File: src/rtl/instr_fetch_unit.sv
// Instruction fetch stage: owns the fetch PC, issues one word request at a time
// and buffers returned instructions in a small FIFO in front of decode.
module instr_fetch_unit #(
    parameter logic [31:0] RESET_PC = 32'h0000_0000,
    parameter int unsigned DEPTH    = 2
) (
    input  logic        clk,
    input  logic        reset,
    output logic        imem_req,
    output logic [31:0] imem_addr,
    input  logic        imem_ready,
    input  logic        imem_rvalid,
    input  logic [31:0] imem_rdata,
    output logic        instr_valid,
    output logic [31:0] instr,
    output logic [31:0] instr_pc,
    output logic [31:0] pc_plus4,
    output logic [5:0]  opcode,
    input  logic        instr_ready,
    input  logic        redirect,
    input  logic [31:0] redirect_pc
);

    localparam int unsigned PW = (DEPTH > 1) ? $clog2(DEPTH) : 1;
    localparam int unsigned CW = $clog2(DEPTH + 1);

    typedef enum logic [1:0] {
        IDLE,
        REQ,
        WAIT,
        DROP
    } state_e;

    state_e        state_q, state_d;
    logic [31:0]   fetch_pc_q, fetch_pc_d;
    logic [CW-1:0] count_q, count_d;
    logic [PW-1:0] rd_ptr_q, rd_ptr_d;
    logic [PW-1:0] wr_ptr_q, wr_ptr_d;
    logic [31:0]   data_q [DEPTH];
    logic [31:0]   pc_q   [DEPTH];

    logic push;
    logic pop;
    logic credit_ok;
    logic unused_redirect_lsbs;

    assign unused_redirect_lsbs = ^redirect_pc[1:0];

    always_comb begin
        state_d    = state_q;
        fetch_pc_d = fetch_pc_q;
        imem_req   = 1'b0;
        pop        = instr_valid && instr_ready;
        push       = (state_q == WAIT) && imem_rvalid && !redirect;

        if (redirect) begin
            count_d  = '0;
            rd_ptr_d = '0;
            wr_ptr_d = '0;
        end else begin
            count_d  = count_q + CW'(push) - CW'(pop);
            rd_ptr_d = rd_ptr_q + PW'(pop);
            wr_ptr_d = wr_ptr_q + PW'(push);
        end

        // Nothing is outstanding after this cycle, so credit depends on occupancy only.
        credit_ok = (count_d < CW'(DEPTH));

        case (state_q)
            IDLE: begin
                if (!redirect && credit_ok) begin
                    state_d = REQ;
                end
            end
            REQ: begin
                imem_req = 1'b1;
                if (redirect) begin
                    state_d = imem_ready ? DROP : IDLE;
                end else if (imem_ready) begin
                    fetch_pc_d = fetch_pc_q + 32'd4;
                    state_d    = WAIT;
                end
            end
            WAIT: begin
                if (redirect) begin
                    state_d = imem_rvalid ? IDLE : DROP;
                end else if (imem_rvalid) begin
                    state_d = credit_ok ? REQ : IDLE;
                end
            end
            DROP: begin
                if (imem_rvalid) begin
                    state_d = IDLE;
                end
            end
            default: state_d = IDLE;
        endcase

        if (redirect) begin
            fetch_pc_d = {redirect_pc[31:2], 2'b00};
        end
    end

    always_ff @(posedge clk) begin
        if (reset) begin
            state_q    <= IDLE;
            fetch_pc_q <= RESET_PC;
            count_q    <= '0;
            rd_ptr_q   <= '0;
            wr_ptr_q   <= '0;
        end else begin
            state_q    <= state_d;
            fetch_pc_q <= fetch_pc_d;
            count_q    <= count_d;
            rd_ptr_q   <= rd_ptr_d;
            wr_ptr_q   <= wr_ptr_d;
        end
    end

    // The fetch PC already advanced on acceptance, so the returning word sits 4 bytes back.
    always_ff @(posedge clk) begin
        if (push) begin
            data_q[wr_ptr_q] <= imem_rdata;
            pc_q[wr_ptr_q]   <= fetch_pc_q - 32'd4;
        end
    end

    assign imem_addr   = fetch_pc_q;
    assign instr_valid = (count_q != '0);
    assign instr       = instr_valid ? data_q[rd_ptr_q] : 32'd0;
    assign instr_pc    = instr_valid ? pc_q[rd_ptr_q] : 32'd0;
    assign pc_plus4    = instr_valid ? (pc_q[rd_ptr_q] + 32'd4) : 32'd0;
    assign opcode      = instr[31:26];

endmodule

File: config.mk
export PLATFORM = ihp-sg13g2
export DESIGN_NAME = instr_fetch_unit
export DESIGN_NICKNAME = d
export VERILOG_FILES = /design/src/rtl/instr_fetch_unit.sv
export SDC_FILE = /design/constraint.sdc
export NUM_CORES = 1
export LEC_CHECK = 0
export ABC_CLOCK_PERIOD_IN_PS = 3560
export BUFFER_PORTS_ARGS = -buffer_cell sg13g2_buf_2
export CORE_UTILIZATION = 50
export DETAILED_ROUTE_END_ITERATION = 10
export PLACE_DENSITY = 0.76
export SLEW_MARGIN = 10
export SYNTH_ARGS = -nofsm -noshare
export SYNTH_HDL_FRONTEND = slang
export SYNTH_SLANG_ARGS = --single-unit
File: constraint.sdc
create_clock -name clk -period 3.56 [get_ports clk]
set_input_delay 0.712 -clock clk [delete_from_list [all_inputs] [get_ports clk]]
set_output_delay 0.712 -clock clk [all_outputs]
set_load 0.1 [all_outputs]
Yosys cells after proc, flatten, opt, wreduce, memory -nomap -nowiden --
Memory sizes are Yosys's and may differ from the RTL's. A register that Yosys moved wholly into a read port is not among the register bits. Cells that the tools add are included.
Operators by class: $lt $le $gt $ge 1, mux-type cells 22, shift operators 0, reductions and logical operators 13, multiply operators 0, equality and inequality tests 7, bitwise operators 0, add/sub/neg operators 7, div/mod/pow operators 0
Operators by type and width (count):
- $mux W32 | 6
- $add A32 B3 Y32 const B | 2
- $sub A32 B3 Y32 const B | 1
- $mux W2 | 9
- $pmux W2 S4 | 1
- $mux W1 | 6
- $ne A3 B3 Y1 const B | 2
- $reduce_bool A2 Y1 | 3
- $eq A2 B2 Y1 const B | 2
- $logic_and A1 B1 Y1 | 4
- $ne A2 B2 Y1 const B | 2
- $reduce_and A2 Y1 | 2
- $reduce_and A4 Y1 | 1
- $add A1 B1 Y1 | 2
- $add A2 B1 Y2 | 1
- $eq A2 B1 Y1 const B | 1
- $logic_not A2 Y1 | 1
- $lt A2 B2 Y1 const B | 1
- $reduce_or A2 Y1 | 1
- $sub A2 B1 Y2 | 1
- $logic_not A1 Y1 | 1
Word-level totals: word-level logic and storage cells 58, register bits 38, memories kept 2, ROM bits 0, memory bits (writable) 128, bits of input ports 70, latch bits 0, output and inout bits 136
Memory list:
- data_q | words 2, width 32, rd ports 1, clocked after Yosys merged registers in 1, wr ports 1, line 39 | logic [31:0] data_q [DEPTH];
- pc_q | words 2, width 32, rd ports 1, clocked after Yosys merged registers in 1, wr ports 1, line 40 | logic [31:0] pc_q [DEPTH];

Longest topological paths before layout --
word-level depth 11, depth in mapped cells 10, gate-level depth less buffers 6

Worst setup path after synthesis --
No wires, ideal clock.
kind register to output, from register rd_ptr_q (netlist name), to output opcode[5], cell stages (with the launch flop) 10, path buffers 7, data arrival time 2.185 ns, slack 0.663 ns, required time 2.848 ns, cells stage by stage dfrbpq_1 -> buf_8 -> buf_8 -> buf_2 -> buf_2 -> buf_1 -> buf_1 -> nand2_1 -> a21oi_1 -> buf_1
RTL lines:
- to (decl) | line 18 | output logic [5:0] opcode,

==> results.txt <==
----------------------------------------------------
[Timing]
  Final-report hold violation count ... 0
  Number of endpoints failing setup at the final stage ... 0
  Minimum clock period ... 3160 ps
  Setup clock skew after layout ... 15.0 ps
  Final slew viol count ... 0
  Relative max-transition margin ... 0.763
  Setup TNS ... 0 ps
  Share of the cycle needed by the critical path after routing ... 0.889
  Actual slew at the worst max-slew pin ... 595 ps
  Setup repair after global routing missed its margin ... false
  Fmax ... 316 MHz
  Pins over their fanout limit ... 1

[Clock tree]
  CTS root buffer ... buf_8
  Number of buffers added by the clock tree synthesis step ... 49
  Number of buffers inserted by post-CTS setup repair ... 0
  H-Tree Depth ... 5
  # hold bufs at CTS ... 0
  TritonCTS clock tree ... done
  Clock latency at the later pin of the worst-skew pair ... 380 ps
  Worst-path clk slew ... 30 ps
  Number of resized instances in the post-cts repair step ... 0
  Maximum clock insertion buffer count ... 3
  Number of sinks driven by the clock tree ... 160

[Synthesis]
  Portion of the post-synthesis area used by sequential elements ... 0.468
  Distinct cell type count after synthesis ... 35
  Top-area cell type share of the netlist area ... 0.468
  Avg Cell Area, Syn ... 16.1 sq um
  Largest cells by area after synthesis ... dfrbpq_1, mux2_1, nand2_1
  Ys Warns ... 1
  Synthesized netlist cell count ... 1037
  Synth Flop Type ... dfrbpq_1
  Cell accounting for the most synthesized area ... dfrbpq_1
  Count of state elements after synthesis ... 160
  Post-synthesis cell area ... 16700 sq um

[Detailed routing]
  Router iterations before antenna repair ... 5
  Remaining antenna violation count ... 0
  Avg WL per Cell ... 24.5 microns
  Post-route DRC ... 0
  Via Count ... 7894
  Overall routed net length ... 34.9 mm
  Via density ... 5.54
  Number of DRC markers in iteration 0 ... 351

[Floorplan]
  Number of placement rows ... 48
  I/O pin count ... 206
  Die Y-Extent ... 218 microns
  Die area ... 47500 sq um
  DIE WIDTH ... 218 microns
  Initial core utilization ... 0.506
  Total core area ... 33100 sq um
  Tap cell count ... 0

[Global routing]
  GRT overflow ... 0
  Antenna violations before repair ... 0
  Wire length of the first global-routing pass ... 54.2 mm
  Maximum number of pins on one net before global-route repair ... 17
  Via count of the first global-routing pass ... 8175
  Global routing usage summed across all routing layers ... 0.0976

[Power]
  Power Density ... 254 nW/um^2
  IR Drop Worst-Case VDD ... 3.93 mV
  Total design power ... 5300 uW
  Leakage power ... 0.889 uW

[Setup path]
  Kind of capture point of the worst setup path ... primary output
  Cell-by-cell listing of the critical path ... buf_1, nand2b_1, o21ai_1, buf_1, nand3_1, buf_2, nor4_1, xnor2_1, and2_1, buf_2
  CP max-delay cell ... nand3_1
  Slowest Stage Delay on Critical Path ... 360 ps
  Instance count on the critical path ... 10
  Top cell family by delay on the critical path ... simple AND/OR/NAND/NOR gates
  Critical Path AT ... 2450 ps
  Startpoint class of the critical path ... register
  Largest fanout on the critical path ... 8
  Worst r2r path cells ... 7
  Type of the worst setup path ... register to primary output
  Endpoint required time on the critical path ... 2850 ps
  Buffers plus inverters on the worst setup path ... 4

[Placed design]
  Placed cell count ... 1375
  Estimated wirelength of the detail-placed design ... 27.8 mm
  Placement Cell Area ... 19400 sq um
  Weighted congestion reported at the end of routability-driven placement ... 0.544
  Port bufs ... 197

[Hold path]
  Hold-critical path depth ... 2
  Path category of the worst min-delay check ... register to register

[Run status]
  Run status ... finished with violations
  Violated checks ... fanout limit

[Job]
  Maximum capacitance violations ... 0

[Final layout]
  Antenna diode instance count ... 0
  Fraction of final layout cells with drive strength greater than 1 ... 0.181
  # nets final ... 1496
  Final Instance Count excl. Fillers ... 1424
  Total non-filler cell area in the finished layout ... 20900 sq um
  Syn-to-layout area delta ... 24.7%

----------------------------------------------------
stage by stage:
stage / setup WS [ps] / hold WS [ps] / util
after floorplan: 663 / 260 / -
final: 396 / 283 / 0.631
after global routing: 195 / 299 / 0.631
after global placement: 839 / 271 / 0.586
after detailed placement: 804 / 277 / 0.586
after CTS: 389 / 284 / 0.631
worst paths after layout:
path	start	end	slack [ps]
setup reg to reg	state_q[1]	data_q[1][3]	1490
hold reg to reg	pc_q[0][22]	pc_q[0][22]	280
hold / removal	pc_q[0][22]	pc_q[0][22]	280
setup / recovery	rd_ptr_q	pc_plus4[21]	400
routing by layer:
| metal | wire (microns) | global-route usage | vias to the layer above |
|---|---|---|---|
| Metal1 | - | - | 4203 |
| Metal2 | 18100 | 0.241 | 3526 |
| Metal3 | 15900 | 0.158 | 163 |
| Metal4 | 909 | 0.0000929 | 2 |
| Metal5 | 10 | 0 | - |
power by group:
part	switching [uW]	internal (uW)	total, uW
clock	603	1330	1940
combinational	334	218	553
sequential	101	2720	2820
state kept, by name, indices dropped and copies added, names as in the netlist:
| signal | flops |
|---|---|
| data_q | 64 |
| pc_q | 60 |
| imem_addr | 30 |
| count_q | 2 |
| state_q | 2 |
| rd_ptr_q | 1 |
| wr_ptr_q | 1 |
placed cells by master (no fill, tap or decap), types with 23 or more instances in the layout:
master      n
a21oi_1    79
and2_1     32
buf_1      84
buf_2     200
buf_8      33
dfrbpq_1  160
mux2_1     84
nand2_1   160
nand2b_1   44
nand3_1    29
nor2_1     48
nor3_1     23
o21ai_1    93
tiehi     160
xnor2_1    46
xor2_1     28
worst min-delay path: cells and delay by family (launching register included):
kind | cells | cell delay, ps
compound gates | 1 | 40
simple gates | 1 | 40
flops | 1 | 170
Yosys cell counts, drive strengths merged, types with 3 or more instances:
| library cell | instances |
|---|---|
| a21oi | 79 |
| o21ai | 93 |
| and4 | 3 |
| a21o | 5 |
| and2 | 32 |
| dfrbpq | 160 |
| nor2b | 13 |
| inv | 17 |
| nor3 | 26 |
| nor4 | 17 |
| and3 | 8 |
| xor2 | 28 |
| or4 | 4 |
| nand4 | 17 |
| mux2 | 84 |
| nor2 | 48 |
| or3 | 3 |
| xnor2 | 46 |
| nand3 | 29 |
| nand2 | 161 |
| nand2b | 44 |
| buf | 110 |
| nand3b | 3 |
cell families after synthesis:
family / share of synthesized area
compound gates: 0.0993
xor+xnor: 0.0641
buf+inv: 0.0638
flops: 0.468
mux: 0.0910
other cells: 0.000867
simple gates: 0.213
final cells by class:
cell class	instances	area, sq um
clock buffers	49	1500
repair buffers	284	2420
tie cells	166	1200
fillers	1700	12200
flip-flops and latches	160	7840
multi-input cells	748	7830
inverters	17	92.5
Power figures use the tool's default switching activity.
